[src/rtl/cdb_arbiter.sv]
`default_nettype none
// ============================================================================
// Module      : cdb_arbiter
// Description : Common data bus (CDB) arbiter. Each of N execution units
//               owns a one-entry hold buffer for its {tag, data} result. A
//               round-robin arbiter picks one full buffer per cycle and
//               registers it onto the broadcast outputs, which fan out to
//               every reservation station and the ROB.
// Revision    : 1.0  initial release
// ----------------------------------------------------------------------------
// Parameters
//   N         number of requesters (>= 2); index 0 wins first after reset
//   TAG_W     tag width
//   DATA_W    data width
//   TAG_FREE  tag value meaning "no producer"; such results are swallowed
// Ports
//   clk        in   rising-edge clock
//   rst        in   synchronous reset, active-low (0 = reset)
//   flush      in   mispredict flush; drops every pending result
//   req_valid  in   [N]          requester i offers a result
//   req_tag    in   [N*TAG_W]    requester i at [i*TAG_W +: TAG_W]
//   req_data   in   [N*DATA_W]   requester i at [i*DATA_W +: DATA_W]
//   req_ready  out  [N]          hold buffer i can take a result this cycle
//   enCDBwrt   out  broadcast valid (one cycle per broadcast)
//   CDBTag     out  broadcast tag (TAG_FREE when idle)
//   CDBData    out  broadcast data (holds last value when idle)
//   stall_cnt  out  [16] contention cycle counter, only with
//                   CDB_ARB_STATS_EN defined
// Build option
//   CDB_ARB_STATS_EN : adds stall_cnt, a saturating count of cycles in which
//                      more than one hold buffer was full.
// ============================================================================
module cdb_arbiter #(
  parameter int N        = 3,
  parameter int TAG_W    = 5,
  parameter int DATA_W   = 32,
  parameter int TAG_FREE = 0
) (
  input  logic                clk,
  input  logic                rst,
  input  logic                flush,
  input  logic [N-1:0]        req_valid,
  input  logic [N*TAG_W-1:0]  req_tag,
  input  logic [N*DATA_W-1:0] req_data,
  output logic [N-1:0]        req_ready,
  output logic                enCDBwrt,
  output logic [TAG_W-1:0]    CDBTag,
  output logic [DATA_W-1:0]   CDBData
`ifdef CDB_ARB_STATS_EN
  ,
  output logic [15:0]         stall_cnt
`endif
);

  localparam int                 c_PTR_W    = (N > 1) ? $clog2(N) : 1;
  localparam logic [TAG_W-1:0]   c_TAG_FREE = TAG_W'(TAG_FREE);

  // --------------------------------------------------------------------------
  // State
  // --------------------------------------------------------------------------
  logic [N-1:0]        r_full;
  logic [TAG_W-1:0]    r_buf_tag  [N];
  logic [DATA_W-1:0]   r_buf_data [N];
  logic [c_PTR_W-1:0]  r_ptr;

  logic                r_cdb_en;
  logic [TAG_W-1:0]    r_cdb_tag;
  logic [DATA_W-1:0]   r_cdb_data;

  // --------------------------------------------------------------------------
  // Combinational signals
  // --------------------------------------------------------------------------
  logic [TAG_W-1:0]    w_in_tag  [N];
  logic [DATA_W-1:0]   w_in_data [N];
  logic [N-1:0]        w_tag_free;
  logic [N-1:0]        w_accept;
  logic [N-1:0]        w_grant;
  logic                w_gnt_any;
  logic [TAG_W-1:0]    w_sel_tag;
  logic [DATA_W-1:0]   w_sel_data;
  logic [c_PTR_W-1:0]  w_ptr_nxt;

  // Unpack the flattened request buses and qualify each handshake.
  // A TAG_FREE result still completes the handshake (ready is honoured) but
  // is not written, so it can never reach the bus.
  generate
    for (genvar gi = 0; gi < N; gi++) begin : g_req
      assign w_in_tag[gi]   = req_tag[gi*TAG_W +: TAG_W];
      assign w_in_data[gi]  = req_data[gi*DATA_W +: DATA_W];
      assign w_tag_free[gi] = (w_in_tag[gi] == c_TAG_FREE);
      assign w_accept[gi]   = req_valid[gi] & req_ready[gi] & ~w_tag_free[gi];
    end
  endgenerate

  // A buffer being drained this cycle frees up at the same edge, so it can
  // take a new result back-to-back. Ready depends only on registered state.
  assign req_ready = ~r_full | w_grant;

  // --------------------------------------------------------------------------
  // Round-robin grant: first full buffer at or after r_ptr, wrapping at N.
  // Built purely from registered state so the grant is glitch-free and has
  // no path from the request inputs.
  // --------------------------------------------------------------------------
  always_comb begin
    int j;
    w_grant   = '0;
    w_gnt_any = 1'b0;
    j         = 0;
    for (int k = 0; k < N; k++) begin
      j = int'(r_ptr) + k;
      if (j >= N) begin
        j = j - N;
      end
      for (int i = 0; i < N; i++) begin
        if (!w_gnt_any && (j == i) && r_full[i]) begin
          w_grant[i] = 1'b1;
          w_gnt_any  = 1'b1;
        end
      end
    end
  end

  // One-hot AND-OR mux of the granted entry, plus the pointer that follows
  // the winner so it drops to lowest priority on the next round.
  always_comb begin
    w_sel_tag  = '0;
    w_sel_data = '0;
    w_ptr_nxt  = r_ptr;
    for (int i = 0; i < N; i++) begin
      if (w_grant[i]) begin
        w_sel_tag  = w_sel_tag  | r_buf_tag[i];
        w_sel_data = w_sel_data | r_buf_data[i];
        w_ptr_nxt  = (i == N - 1) ? '0 : c_PTR_W'(i + 1);
      end
    end
  end

  // --------------------------------------------------------------------------
  // Hold buffers. Accept takes precedence over the drain so that a
  // same-edge grant and accept on one index broadcasts the old entry and
  // keeps the new one. Payload registers need no reset: r_full gates them.
  // --------------------------------------------------------------------------
  always_ff @(posedge clk) begin
    for (int i = 0; i < N; i++) begin
      if (!rst) begin
        r_full[i] <= 1'b0;
      end else if (flush) begin
        r_full[i] <= 1'b0;
      end else if (w_accept[i]) begin
        r_full[i]     <= 1'b1;
        r_buf_tag[i]  <= w_in_tag[i];
        r_buf_data[i] <= w_in_data[i];
      end else if (w_grant[i]) begin
        r_full[i] <= 1'b0;
      end
    end
  end

  // --------------------------------------------------------------------------
  // Broadcast registers and round-robin pointer. A flush suppresses the
  // pending grant but leaves the pointer alone; whatever was already on the
  // bus during the flush cycle has been seen by the consumers.
  // --------------------------------------------------------------------------
  always_ff @(posedge clk) begin
    if (!rst) begin
      r_ptr      <= '0;
      r_cdb_en   <= 1'b0;
      r_cdb_tag  <= c_TAG_FREE;
      r_cdb_data <= '0;
    end else if (flush) begin
      r_cdb_en   <= 1'b0;
      r_cdb_tag  <= c_TAG_FREE;
    end else if (w_gnt_any) begin
      r_cdb_en   <= 1'b1;
      r_cdb_tag  <= w_sel_tag;
      r_cdb_data <= w_sel_data;
      r_ptr      <= w_ptr_nxt;
    end else begin
      r_cdb_en   <= 1'b0;
      r_cdb_tag  <= c_TAG_FREE;
    end
  end

  assign enCDBwrt = r_cdb_en;
  assign CDBTag   = r_cdb_tag;
  assign CDBData  = r_cdb_data;

`ifdef CDB_ARB_STATS_EN
  // --------------------------------------------------------------------------
  // Contention counter: a cycle counts when two or more buffers are full,
  // i.e. at least one result is waiting behind another. Survives flushes.
  // --------------------------------------------------------------------------
  logic [15:0] r_stall_cnt;
  logic        w_contend;

  assign w_contend = ($countones(r_full) > 1);

  always_ff @(posedge clk) begin
    if (!rst) begin
      r_stall_cnt <= '0;
    end else if (w_contend && (r_stall_cnt != 16'hFFFF)) begin
      r_stall_cnt <= r_stall_cnt + 16'd1;
    end
  end

  assign stall_cnt = r_stall_cnt;
`endif

endmodule
`default_nettype wire

[config.mk]
export PLATFORM = asap7
export DESIGN_NAME = cdb_arbiter
export DESIGN_NICKNAME = d
export VERILOG_FILES = /design/src/rtl/cdb_arbiter.sv
export SDC_FILE = /design/constraint.sdc
export NUM_CORES = 1
export LEC_CHECK = 0
export ABC_AREA = 1
export CAP_MARGIN = 20
export CORE_MARGIN = 2.5
export CORE_UTILIZATION = 55
export CORNER = BC
export CTS_CLUSTER_SIZE = 16
export DETAILED_ROUTE_END_ITERATION = 6
export DONT_BUFFER_PORTS = 1
export GPL_TIMING_DRIVEN = 0
export MAX_ROUTING_LAYER = M5
export PLACE_DENSITY_LB_ADDON = 0.15
export SLEW_MARGIN = 20
export SYNTH_ARGS = -nofsm -noshare
export SYNTH_HDL_FRONTEND = slang
export SYNTH_SLANG_ARGS = --single-unit
[constraint.sdc]
# times in ps, capacitances in fF
create_clock -name clk -period 310 [get_ports clk]
set_input_delay 62 -clock clk [delete_from_list [all_inputs] [get_ports clk]]
set_output_delay 62 -clock clk [all_outputs]
set_load 5 [all_outputs]
* Word level (Yosys, flattened, before mapping) *
Memory sizes are Yosys's and may differ from the RTL's.
Cells that the tools add are included.

word-level totals
  memories = 2
  output and inout port bits = 41
  memory bits (writable) = 111
  flip-flop bits (word level) = 43
  bits of input ports = 117

memories
  name        words  width  read ports  clocked after Yosys merged registers in  write ports  line  source
  r_buf_data  3      32     3           0                                        3            63    logic [DATA_W-1:0] r_buf_data [N];
  r_buf_tag   3      5      3           0                                        3            62    logic [TAG_W-1:0] r_buf_tag [N];

cells by class
  mux-type cells = 48
  equality and inequality tests = 6
  bitwise operators = 18
  magnitude comparators = 3
  add/sub/neg operators = 5
  reduce and logical (&&, ||, !) cells = 39

operators with widths
  cell                   number
  $mux W32               6
  $eq A32 B2 Y1 const B  3
  $eq A32 B3 Y1 const B  3
  $logic_not A32 Y1      3
  $or A32 B32 Y32        2
  $mux W1                36
  $logic_and A1 B1 Y1    17
  $logic_not A5 Y1       3
  $mux W5                3
  $or A5 B5 Y5           2
  $logic_not A1 Y1       8
  $sub A3 B2 Y4 const B  2
  $and A1 B1 Y1          6
  $ge A3 B2 Y1 const B   2
  $mux W2                3
  $not A1 Y1             6
  $reduce_bool A2 Y1     3
  $add A2 B1 Y3 const B  1
  $add A2 B2 Y3 const B  1
  $not A3 Y3             1
  $or A3 B3 Y3           1
  $reduce_and A3 Y1      1
  $reduce_bool A3 Y1     1
  $reduce_or A3 Y1       1
  4 further kinds        4

* Depth between registers and ports, before layout *
Gate-level depths: netlist of run 1.

  depth in word-level cells = 44
  mapped depth = 14
  mapped depth without buffers = 11

* Least setup slack after synthesis of run 1 *
Ideal clock, no wire load.

  kind = register to output
  start point = register r_ptr[0]
  end point = output port req_ready[1]
  data arrival time = 212.8 ps
  stages on the path, launching flop included = 11
  setup slack = 35.2 ps
  path through = DFFHQNx1 -> BUFx6f -> XOR2x2 -> NOR2x1 -> INVx1 -> NAND2x1 -> OAI21x1 -> NOR2x1 -> BUFx2 -> AND2x2 -> INVx1

between the ends
  cells in the longest elaborated chain, start to end = 34
  elaborated cells on any way between the ends = 52

ends and longest elaborated chain
  what                                                  line      source
  start, declared                                       64        logic [c_PTR_W-1:0] r_ptr;
  start signal, assigned                                177       r_ptr <= w_ptr_nxt;
  $sub A2 B2 Y3 / $ge A2 B2 Y1 (equally long branches)  112, 111
  $mux W32                                              111       if (j >= N) begin
  $logic_not A32 Y1                                     115       if (!w_gnt_any && (j == i) && r_full[i]) begin
  $logic_and A1 B1 Y1                                   115
  $mux W1                                               115
  $logic_not A1 Y1                                      115
  $logic_and A1 B1 Y1 (2 in series)                     115
  $mux W1                                               115
  [... 15 more ...]                                     n/a
  $mux W1                                               115
  $logic_not A1 Y1                                      115
  $logic_and A1 B1 Y1 (2 in series)                     115
  $mux W1                                               115
  $logic_not A1 Y1                                      115
  $logic_and A1 B1 Y1 (2 in series)                     115
  $mux W1 (*)                                           115
  $or A3 B3 Y3 (*)                                      97        assign req_ready = ~r_full | w_grant;
  end, declared                                         45        output logic [N-1:0] req_ready,

Mark *: on every way between the ends. The rest lies on a longest branch, timed or not.

* Worst setup path after layout of run 1 *
  start point = register r_ptr[0]
  end point = output port req_ready[0]

between the ends
  cells in the longest elaborated chain, start to end = 30
  elaborated cells on any way between the ends = 46

ends and longest elaborated chain
  what                                                  line
  $sub A2 B2 Y3 / $ge A2 B2 Y1 (equally long branches)  112, 111
  $mux W32                                              111
  $logic_not A32 Y1                                     115
  $logic_and A1 B1 Y1                                   115
  $mux W1                                               115
  $logic_not A1 Y1                                      115
  $logic_and A1 B1 Y1 (2 in series)                     115
  $mux W1                                               115
  [... 11 more ...]                                     n/a
  $mux W1                                               115
  $logic_not A1 Y1                                      115
  $logic_and A1 B1 Y1 (2 in series)                     115
  $mux W1                                               115
  $logic_not A1 Y1                                      115
  $logic_and A1 B1 Y1 (2 in series)                     115
  $mux W1 (*)                                           115
  $or A3 B3 Y3 (*)                                      97

Marked as above.

==> metrics.yaml, run 1 <==
timing:
  finalCritPeriodShare: 0.980
  timing.fmax_mhz: 3290
  setup_viol: 0
  rsz0062_at_grt: "true"
  period_needed_ps: 304
  hold_ws_ps: 3.66
  slew_viol_final: 0
  hold_violations: 0
  fin_ws_ps: 6.35
  worst_pin_slew_ps: 56.1
  relSlewSlack: 0.825
  fin_worst_skew_ps: 4.08
yosys:
  synth_cell_types: 26
  synth-seq-cells: 154
  ys.warnings.count: 3
  netlist_area_um2: 103
  synth_cells: 776
  syn_avg_cell_area_um2: 0.133
  syn_nets: 893
  seq_area_frac_synth: 0.436
layout:
  design_area_um2: 119
  fin_nets: 1006
  drive_gt1_frac: 0.228
  final.fill_count: 899
  area_growth_pct: 15.7
  n_antenna_cell: 0
setup_path:
  r2r_setup_slack_ps: 32
  rr_worst_depth: 15
  critPathLaunch: "r_ptr[0]"
  cp-start-kind: "flop"
  regToRegStartpoint: "r_ptr[0]"
  crit_path_end_kind: "output pin"
  cp_max_fo: 6
  rr_endpoint: "r_buf_data[0][87]"
  required_ps: 248
  worstPathArrival_ps: 242
  critPathKind: "reg -> out"
clocking:
  clock-sinks: 154
  cts-root-buf: "BUFx4"
  cts_tree: "built"
  clock_latency_ps: 63
  cts-htree-levels: 4
  path_clk_slew_ps: 13
  clock_path_buffers: 2
  cts_buffers: 17
detailed_routing:
  drtPass1Iterations: 4
  ant_nets: 0
  m3_length_mm: 1.09
  vias: 6972
  wirelength_mm: 2.38
  wl_per_cell_um: 2.38
  wl_m2_um: 811
  drc: 0
  route.m4.wl_um: 299
  vias_per_cell: 6.97
  first_iter_violations: 108
grt:
  gr-total-overflow: 0
  grt_max_degree: 17
  grt_pass1_vias: 6739
  grtUsageTotal: 0.107
  grt_pass1_wl_mm: 3.58
power_and_ir_drop:
  ir_drop_mv: 6.03
  power.total_w: 0.00227
  power.leakage_nw: 71.4
  p_per_area_nw_per_um2: 19000
run:
  cap_viol_max_count: 0
worst_hold_path:
  hp-start: "req_tag[4]"
  whs_path_depth: 1
  holdPathEnd: "r_buf_tag[0][4]"
  hp-class: "in -> reg"
floorplan:
  start_util: 0.573
  die_h_um: 18.7
  die_x_um: 18.7
  die_area_um2: 349
  rows: 49
  ioPinCount: 158
  coreArea_um2: 180
placed_design:
  place_area_um2: 106
  hpwlAfterDp_mm: 1.87
  port_buffers: 0
  pre_cts_slack_ps: 14.3
  gp_congestion: 0.623
run_status:
  outcome: "completed"
## Yosys cell counts
master,instances,area share
NAND3x1,5,0.0078
BUFx2,34,0.024
AND3x1,35,0.030
BUFx4f,6,0.0068
BUFx6f,5,0.0071
INVx1,111,0.047
XOR2x2,1,0.0016
NOR3x1,1,0.0016
NAND2x1,12,0.010
INVx5,1,0.00099
NOR2x2,2,0.0028
AOI21x1,142,0.16
AO21x1,35,0.030
OA21x2,10,0.0099
INVx2,1,0.00057
NAND2x2,3,0.0042
NOR2x1,91,0.077
OAI22x1,7,0.0099
OAI21x1,100,0.11
BUFx3,11,0.0093
AND2x2,1,0.00085
INVx3,1,0.00071
AOI211x1,1,0.0017
AND5x1,3,0.0034
DFFHQNx1,154,0.44
OR5x1,3,0.0034
## per-layer routing
layer / up-vias / global-route usage / share of wire
M4: 104 / 0.0505 / 0.13
M3: 398 / 0.155 / 0.46
M7: - / - / 0
M6: 0 / - / 0
M2: 3713 / 0.161 / 0.34
M5: 0 / 0.0364 / 0.074
M1: 2757 / - / -
## through the flow
stage,cells,utilization,TNS [ps]
floorplan,776,-,0
global placement,874,0.588,0
detailed placement,874,0.588,0
CTS,987,0.657,0
global route,1000,0.662,-4.49
finish,1000,0.662,0
## kinds of logic after synthesis
kind of cell | synth area share
AO/OA/AOI/OAI | 0.325
buffers and inverters | 0.0966
AND/OR/NAND/NOR | 0.141
flip-flops | 0.436
XOR/XNOR | 0.00156
## where the power goes
group	switching [W]	internal (W)	leakage [nW]	total, W
registers	0.0000842	0.000947	23.3	0.00103
clock network	0.000319	0.000486	5.59	0.000805
logic	0.000267	0.000167	42.5	0.000434
## cell type report
class	instances	area, µm²	share of cell area
clock buffers	23	5.10	0.0428
flip-flops and latches	154	44.9	0.377
well taps	98	2.86	0.0240
multi-input cells	452	48.3	0.405
plain buffers	55	4.91	0.0412
repair buffers	95	7.14	0.0599
clock inverters	9	0.846	0.00709
inverters	114	5.13	0.0430
## repair_timing
item / 4_1_cts / 5_1_grt
hold buffers: 73 / 6
setup endpoints to repair: 2 / 2
setup buffers: 7 / 8
pin swaps: 3 / 3
endpoints found under the hold margin: 73 / 6
gates resized for setup: 11 / 1
cloned: 1 / 0
## cells in the final DEF, fill, tap and decap left out
cell,synthesis,final
INVx3,1,6
BUFx24,0,3
INVx6,0,3
BUFx4f,6,5
NOR2x1,91,90
AND3x1,35,35
AOI21x1,142,142
OA21x2,10,10
NOR3x1,1,1
BUFx10,0,16
OR5x1,3,3
NAND3x1,5,5
AND2x2,1,1
OAI22x1,7,7
BUFx4,0,1
OAI21x1,100,100
BUFx3,11,25
NAND2x1,12,11
INVx5,1,3
NAND2x2,3,4
XOR2x2,1,1
BUFx12,0,1
AOI211x1,1,1
DFFHQNx1,154,154
BUFx6f,5,8
INVx2,1,2
AO21x1,35,35
AND5x1,3,3
NOR2x2,2,3
BUFx2,34,114
INVx1,111,109
## how the worst max path moves through the flow
stage | end | slack, ps | depth (start not counted)
final | req_ready[0] | 6 | 10
after global routing | req_ready[0] | -3 | 10
after CTS | req_ready[0] | 0.6 | 10
after detailed placement | req_ready[1] | 14 | 10
after global placement | req_ready[1] | 17 | 10
after floorplan | req_ready[1] | 35 | 10
## flip-flops by register name (all words and copies together) (netlist names)
name	cells
CDBData	32
r_buf_data	96
r_buf_tag	15
enCDBwrt	1
r_full	3
CDBTag	5
r_ptr	2
## worst max-delay path: stages (launching register included)
cell and delay [ps]:
DFFHQNx1 39, BUFx6f 17, INVx3 10, NAND2x2 12, NOR2x1 10, NOR2x1 14
AO21x1 16, BUFx6f 15, NOR2x2 10, NAND2x2 13, BUFx6f 17
No activity file was read; power rests on OpenSTA's default activity.
==> inputs of run 2 (changes only) <==
--- a/config.mk
+++ b/config.mk
@@ -5,7 +5,6 @@
 export SDC_FILE = /design/constraint.sdc
 export NUM_CORES = 1
 export LEC_CHECK = 0
-export ABC_AREA = 1
 export CAP_MARGIN = 20
 export CORE_MARGIN = 2.5
 export CORE_UTILIZATION = 55
==> run 2 against run 1 <==
Compared with the run above:
- count of clock-buffer cells in the layout is 7 higher
- clock power up 19%
- synthesized cell count fell by 5.2%
- cell area shrank 10%
- total power is 1.8% lower
- clock skew is 5.4 ps higher
- critical path depth is 5 lower
- synthesized area fell by 8.7%
- core utilization shrank 1.6 points
- critical endpoint unchanged
- highest routed layer unchanged
==> metrics.yaml, run 2 <==
run:
  cap_viol_max_count: 0  # unchanged
power_and_ir_drop:
  p_per_area_nw_per_um2: 20900  # was 19,000 nW/µm²
  ir_drop_mv: 6.10  # was 6.03 mV
  power.leakage_nw: 66.9  # was 71.4 nW
  power.total_w: 0.00223  # was 0.00227 W
layout:
  final.fill_count: 893  # was 899
  n_antenna_cell: 0  # unchanged
  area_growth_pct: 13.4  # was 15.7%
  top_register: "r_buf_data"  # unchanged
  drive_gt1_frac: 0.312  # was 0.228
  fin_nets: 908  # was 1,006
  largest_reg_flops: 96  # unchanged
  layout_common_cells: "158 x INVx1, 153 x DFFHQNx1, 82 x AO21x1"  # was 154 x DFFHQNx1, 142 x AOI21x1, 114 x BUFx2
  final_common_cell: "INVx1"  # was DFFHQNx1
setup_path:
  regToRegStartpoint: "r_ptr[1]"  # was r_ptr[0]
  rr_worst_depth: 6  # was 15
  cp-start-kind: "flop"  # unchanged
  crit_path_end_kind: "output pin"  # unchanged
  cp_max_fo: 10  # was 6
  worstPathArrival_ps: 241  # was 242 ps
  critPathKind: "reg -> out"  # unchanged
  rr_endpoint: "r_buf_data[0][76]"  # was r_buf_data[0][87]
  required_ps: 248  # about the same
  r2r_setup_slack_ps: 93  # was 32 ps
grt:
  gr-total-overflow: 0  # unchanged
  grt_pass1_wl_mm: 3.44  # was 3.58 mm
  grt_max_degree: 17  # unchanged
  grt_pass1_vias: 6104  # was 6,739
  grtUsageTotal: 0.112  # was 0.107
detailed_routing:
  route.m4.wl_um: 309  # was 299 µm
  m3_length_mm: 1.00  # was 1.09 mm
  top_layer: "M5"  # unchanged
  vias: 6662  # was 6,972
  first_iter_violations: 178  # was 108
  drc: 0  # unchanged
  wirelength_mm: 2.36  # was 2.38 mm
  wl_per_cell_um: 2.62  # was 2.38 µm
  wl_m2_um: 836  # was 811 µm
  ant_nets: 0  # unchanged
  drtPass1Iterations: 4  # unchanged
  vias_per_cell: 7.42  # was 6.97
yosys:
  synth_cell_types: 31  # was 26
  post-synth-top-area-fraction: 0.477  # was 0.436
  yosys-top-cells-count: "158 x INVx1, 154 x DFFHQNx1, 82 x AO21x1"  # was 154 x DFFHQNx1, 142 x AOI21x1, 111 x INVx1
  yosysMostFrequentCell: "INVx1"  # was DFFHQNx1
  ys.warnings.count: 3  # unchanged
  synth_top_area_cell: "DFFHQNx1"  # unchanged
  synthTopCellsByArea: "DFFHQNx1 48%, AO21x1 7.6%, INVx1 7.3%"  # was DFFHQNx1 44%, AOI21x1 16%, OAI21x1 11%
  seq_area_frac_synth: 0.477  # was 0.436
  ys.flop_type: "DFFHQNx1"  # unchanged
  syn_avg_cell_area_um2: 0.128  # was 0.133 µm²
  synth_cells: 736  # was 776
  async_flop_share: 0  # unchanged
  synth-seq-cells: 154  # unchanged
  netlist_area_um2: 94.1  # was 103 µm²
  syn_nets: 853  # was 893
timing:
  timing.fmax_mhz: 3300  # was 3290 MHz
  rsz0062_at_grt: "false"  # was true
  relSlewSlack: 0.797  # was 0.825
  finalCritPeriodShare: 0.978  # was 0.980
  fin_worst_skew_ps: 9.52  # was 4.08 ps
  worst_pin_slew_ps: 64.9  # was 56.1 ps
  fin_setup_tns_ps: 0  # unchanged
  setup_viol: 0  # unchanged
  hold_violations: 0  # unchanged
  slew_viol_final: 0  # unchanged
  period_needed_ps: 303  # was 304 ps
clocking:
  clock-sinks: 154  # unchanged
  cts_buffers: 17  # unchanged
  clock_path_buffers: 2  # unchanged
  cts_tree: "built"  # unchanged
  cts-root-buf: "BUFx4"  # unchanged
  clock_latency_ps: 67  # was 63 ps
  cts_setup_buffers: 0  # was 7
  cts-htree-levels: 4  # unchanged
  path_clk_slew_ps: 14  # was 13 ps
worst_hold_path:
  hp-start: "req_data[67]"  # was req_tag[4]
  holdPathEnd: "r_buf_data[0][67]"  # was r_buf_tag[0][4]
  hp-class: "in -> reg"  # unchanged
  whs_path_depth: 2  # was 1
placed_design:
  hpwlAfterDp_mm: 1.76  # was 1.87 mm
  port_buffers: 0  # unchanged
  gp_congestion: 0.606  # was 0.623
floorplan:
  die_h_um: 18.1  # was 18.7 µm
  die_area_um2: 327  # was 349 µm²
  coreArea_um2: 165  # was 180 µm²
  die_x_um: 18.1  # was 18.7 µm
  ioPinCount: 158  # unchanged
  rows: 47  # was 49
  start_util: 0.570  # was 0.573
run_status:
  outcome: "completed"  # unchanged
==> run 2: cell count changes after synthesis, moves of 7 or more <==
cell / previous run / this run
OA21x2: 10 / 50
NAND2x1: 12 / 2
NOR2x1: 91 / 38
AO222x2: 0 / 33
OAI22x1: 7 / 0
OR3x1: 0 / 37
AO21x1: 35 / 82
AND3x1: 35 / 70
AO21x2: 0 / 25
AOI21x1: 142 / 2
OAI21x1: 100 / 0
AND2x2: 1 / 10
INVx1: 111 / 158
==> run 2: cells by family (layout without fill, tap and decap cells) <==
| family | count (synthesis) | in the layout | share of synthesized area |
|---|---|---|---|
| buffers and inverters | 212 | 280 | 0.126 |
| AOI/OAI and AO/OA | 203 | 203 | 0.238 |
| DFF | 154 | 154 | 0.477 |
| and+or+nand+nor | 167 | 167 | 0.158 |
==> run 2: how the worst max path moves through the flow <==
stage	cells past startpoint	slack, ps	start	end
3_5_place_dp	7	69	rst	r_buf_data[0][24]
6_report	5	7	r_full[1]	req_ready[0]
4_1_cts	5	8	r_full[1]	req_ready[0]
2_1_floorplan	5	91	r_full[1]	req_ready[0]
3_3_place_gp	7	70	rst	r_buf_data[0][19]
5_1_grt	5	0.9	r_full[1]	req_ready[0]
==> run 2: critical path: stages, from the launching register on <==
cell and delay, ps:
DFFHQNx2 54, AND2x4 21, OR3x2 26, AOI21x1 20
BUFx2 29, INVx1 22
==> run 2: metal layers <==
metal  track usage  vias up
M1               -     2557
M2           0.173     3495
M3           0.152      465
M4          0.0467      145
M5          0.0533        0
M6               -        0
M7               -        -
==> run 2: timing repair <==
action | 4_1_cts | 5_1_grt
setup endpoints to repair | 0 | 1
resized for setup | 0 | 1
hold buffers | 24 | 12
endpoints found under the hold margin | 24 | 12
==> run 2: cell type report <==
cell class / count / area (µm²) / share of cell area
sequential: 154 / 44.9 / 0.421
timing repair buffer: 36 / 2.62 / 0.0246
tap: 94 / 2.74 / 0.0257
buffer: 54 / 4.99 / 0.0467
clock buffer: 30 / 7.07 / 0.0662
inverter: 158 / 6.91 / 0.0647
multi-input combinational: 370 / 37.3 / 0.350
clock inverter: 2 / 0.146 / 0.00137
==> run 2: power breakdown <==
part           internal [W]  switching, W
clock              0.000654      0.000300
combinational      0.000164      0.000154
sequential         0.000911     0.0000457
total               0.00173      0.000500
==> run 2: through the flow <==
| step | util | worst slack [ps] | cell area, µm² | hold WS, ps | cells |
|---|---|---|---|---|---|
| 3_3_place_gp | 0.587 | 70.0 | 96.9 | 44.6 | 830 |
| 4_1_cts | 0.641 | 8.12 | 106 | 0.00927 | 886 |
| 3_5_place_dp | 0.587 | 69.4 | 96.9 | 44.6 | 830 |
| 2_1_floorplan | - | 90.9 | 94.1 | 43.5 | 736 |
| 5_1_grt | 0.646 | 0.942 | 107 | 0.0555 | 898 |
| 6_report | 0.646 | 6.71 | 107 | 2.91 | 898 |
==> inputs of run 3 (changes only) <==
--- a/config.mk
+++ b/config.mk
@@ -15,6 +15,7 @@
 export GPL_TIMING_DRIVEN = 0
 export MAX_ROUTING_LAYER = M5
 export PLACE_DENSITY_LB_ADDON = 0.15
+export SETUP_SLACK_MARGIN = 50.0
 export SLEW_MARGIN = 20
 export SYNTH_ARGS = -nofsm -noshare
 export SYNTH_HDL_FRONTEND = slang
==> run 3 against run 2 <==
Compared with the run above:
- total power increased by 0.20%
- largest cell class unchanged
- core utilization increased by 0.74 points
- setup slack better by 45 ps
==> metrics.yaml, run 3 (synthesized netlist as in run 2, its figures left out) <==
run_status:
  outcome: "completed"  # unchanged
power_and_ir_drop:
  ir_drop_mv: 6.10  # about the same
  p_per_area_nw_per_um2: 20700  # was 20,900 nW/µm²
  power.leakage_nw: 68.7  # was 66.9 nW
  power.switching_w: 0.000502  # was 0.000500 W
  clkPwrFrac: 0.427  # was 0.428
  p_int_w: 0.00173  # about the same
  pwr-share-comb: 0.144  # was 0.143
  seqPwrFrac: 0.428  # was 0.429
  power.total_w: 0.00223  # about the same
  p_sw_frac: 0.225  # was 0.224
layout:
  final.fill_count: 881  # was 893
  postLayoutCoreUtil: 0.654  # was 0.646
  multi_input_area_um2: 37.5  # was 37.3 µm²
  fin_nets: 918  # was 908
  largest_reg_flops: 96  # unchanged
  n_antenna_cell: 0  # unchanged
  design_area_um2: 108  # was 107 µm²
  regArea_um2: 44.9  # unchanged
  final_common_cell: "INVx1"  # unchanged
  top_register: "r_buf_data"  # unchanged
  drive_gt1_frac: 0.327  # was 0.312
  area_growth_pct: 14.7  # was 13.4%
  layout_common_cells: "154 x INVx1, 153 x DFFHQNx1, 82 x AO21x1"  # was 158 x INVx1, 153 x DFFHQNx1, 82 x AO21x1
floorplan:
  start_util: 0.570  # unchanged
  rows: 47  # unchanged
  die_h_um: 18.1  # unchanged
  die_x_um: 18.1  # unchanged
  ioPinCount: 158  # unchanged
  die_area_um2: 327  # unchanged
  coreArea_um2: 165  # unchanged
detailed_routing:
  vias: 6661  # was 6,662
  vias_per_cell: 7.34  # was 7.42
  wl_per_cell_um: 2.62  # about the same
  first_iter_violations: 172  # was 178
  ant_nets: 0  # unchanged
  wirelength_mm: 2.38  # was 2.36 mm
  drc: 0  # unchanged
  drtPass1Iterations: 4  # unchanged
setup_path:
  crit_end: "req_ready[0]"  # unchanged
  crit_slowest_cell: "DFFHQNx1"  # was DFFHQNx2
  cp_num_cells: 6  # was 5
  cp_max_fo: 3  # was 10
  path_cells: "BUFx6f > AND2x4 > OR3x2 > AOI21x1 > BUFx6f > INVx5"  # was AND2x4 > OR3x2 > AOI21x1 > BUFx2 > INVx1
  worstPathArrival_ps: 197  # was 241 ps
  rr_worst_depth: 10  # was 6
  crit_top_cell: "BUFx6f"
  regToRegStartpoint: "r_full[2]"  # was r_ptr[1]
  required_ps: 248  # about the same
  crit_path_max_incr_delay_ps: 38  # was 54 ps
  crit_path_end_kind: "output pin"  # unchanged
  cpLargestDelayFamily: "simple AND/OR/NAND/NOR gates"  # was flip-flops
  cp-start-kind: "flop"  # unchanged
  critPathKind: "reg -> out"  # unchanged
  rr_endpoint: "r_buf_data[0][19]"  # was r_buf_data[0][76]
  crit_buf_inv: 3  # was 2
  critPathLaunch: "r_full[2]"  # was r_full[1]
  r2r_setup_slack_ps: 85  # was 93 ps
placed_design:
  gp_congestion: 0.606  # unchanged
  hpwlAfterDp_mm: 1.76  # unchanged
  place_area_um2: 96.9  # unchanged
  port_buffers: 0  # unchanged
timing:
  period_needed_ps: 259  # was 303 ps
  fin_setup_tns_ps: 0  # unchanged
  worst_pin_slew_ps: 64.7  # was 64.9 ps
  relSlewSlack: 0.798  # was 0.797
  timing.fmax_mhz: 3870  # was 3300 MHz
  fin_worst_skew_ps: 7.63  # was 9.52 ps
  rsz0062_at_grt: "true"  # was false
  finalCritPeriodShare: 0.834  # was 0.978
  setup_viol: 0  # unchanged
  hold_violations: 0  # unchanged
  slew_viol_final: 0  # unchanged
clocking:
  path_clk_slew_ps: 12  # was 14 ps
  cts_buffers: 17  # unchanged
  clock-sinks: 154  # unchanged
  cts-htree-levels: 4  # unchanged
  cts_tree: "built"  # unchanged
  cts-root-buf: "BUFx4"  # unchanged
  clock_path_buffers: 2  # unchanged
  clock_latency_ps: 65  # was 67 ps
run:
  cap_viol_max_count: 0  # unchanged
worst_hold_path:
  whs_path_depth: 1  # was 2
  hp-class: "in -> reg"  # unchanged
grt:
  grtUsageTotal: 0.112  # about the same
  gr-total-overflow: 0  # unchanged
  grt_pass1_wl_mm: 3.46  # was 3.44 mm
  grt_max_degree: 17  # unchanged
  grt_pass1_vias: 6128  # was 6,104
[run 3: cell types whose count changed in the layout (fill, tap and decap cells not counted), sizes merged]
cell | previous run | this run
BUF | 120 | 130
[run 3: power groups by stage]
stage | logic, W | registers, W | clock network, W
after floorplan | 0.000276 | 0.000975 | 0
after global placement | 0.000300 | 0.000978 | 0
after detailed placement | 0.000304 | 0.000979 | 0
after CTS | 0.000315 | 0.000958 | 0.000956
after global routing | 0.000337 | 0.000961 | 0.000982
final | 0.000322 | 0.000957 | 0.000954
[run 3: per-layer routing]
layer / wire (µm) / GRT usage / share of wire
M2: 830 / 0.173 / 0.35
M3: 1010 / 0.154 / 0.43
M4: 319 / 0.0467 / 0.13
M5: 212 / 0.0533 / 0.089
M6: 0 / - / 0
M7: 0 / - / 0
[run 3: repair_timing]
| action | in CTS | in global routing |
|---|---|---|
| pin swaps | 1 | 4 |
| hold endpoints to repair | 24 | 12 |
| setup endpoints to repair | 3 | 3 |
| hold buffers | 24 | 12 |
| setup buffers | 5 | 5 |
| resized for setup | 8 | 4 |
[run 3: worst min-delay path by stage]
stage,startpoint,to,slack [ps]
final,req_data[48],r_buf_data[0][48],4
after global routing,req_data[48],r_buf_data[0][48],0.06
after CTS,req_tag[8],r_buf_tag[0][8],0.009
after detailed placement,r_buf_tag[0][10],r_buf_tag[0][10],45
after global placement,r_buf_data[0][78],r_buf_data[0][78],45
after floorplan,r_buf_data[0][91],r_buf_data[0][91],44
[run 3: cell type report]
cell class | instances | area share
plain buffers | 54 | 0.0469
clock buffers | 30 | 0.0655
clock inverters | 2 | 0.00135
inverters | 158 | 0.0650
multi-input cells | 370 | 0.347
flip-flops and latches | 154 | 0.416
well taps | 94 | 0.0254
repair buffers | 46 | 0.0330
[run 3: worst reg2reg max path: stages (launching register included)]
cell and delay (ps):
DFFHQNx1 38, BUFx6f 16, AND2x4 14, OR3x2 25
AOI21x1 14, BUFx3 15, BUFx3 14, BUFx3 20
BUFx3 23, OR3x1 16, OA21x2 16
[run 3: metrics by stage]
stage	instances	worst slack [ps]	hold WS (ps)
finish	908	51.4	3.53
global placement	830	70.0	44.6
floorplan	736	90.9	43.5
CTS	891	50.3	0.00927
global route	908	44.7	0.0555
detailed placement	830	69.4	44.6
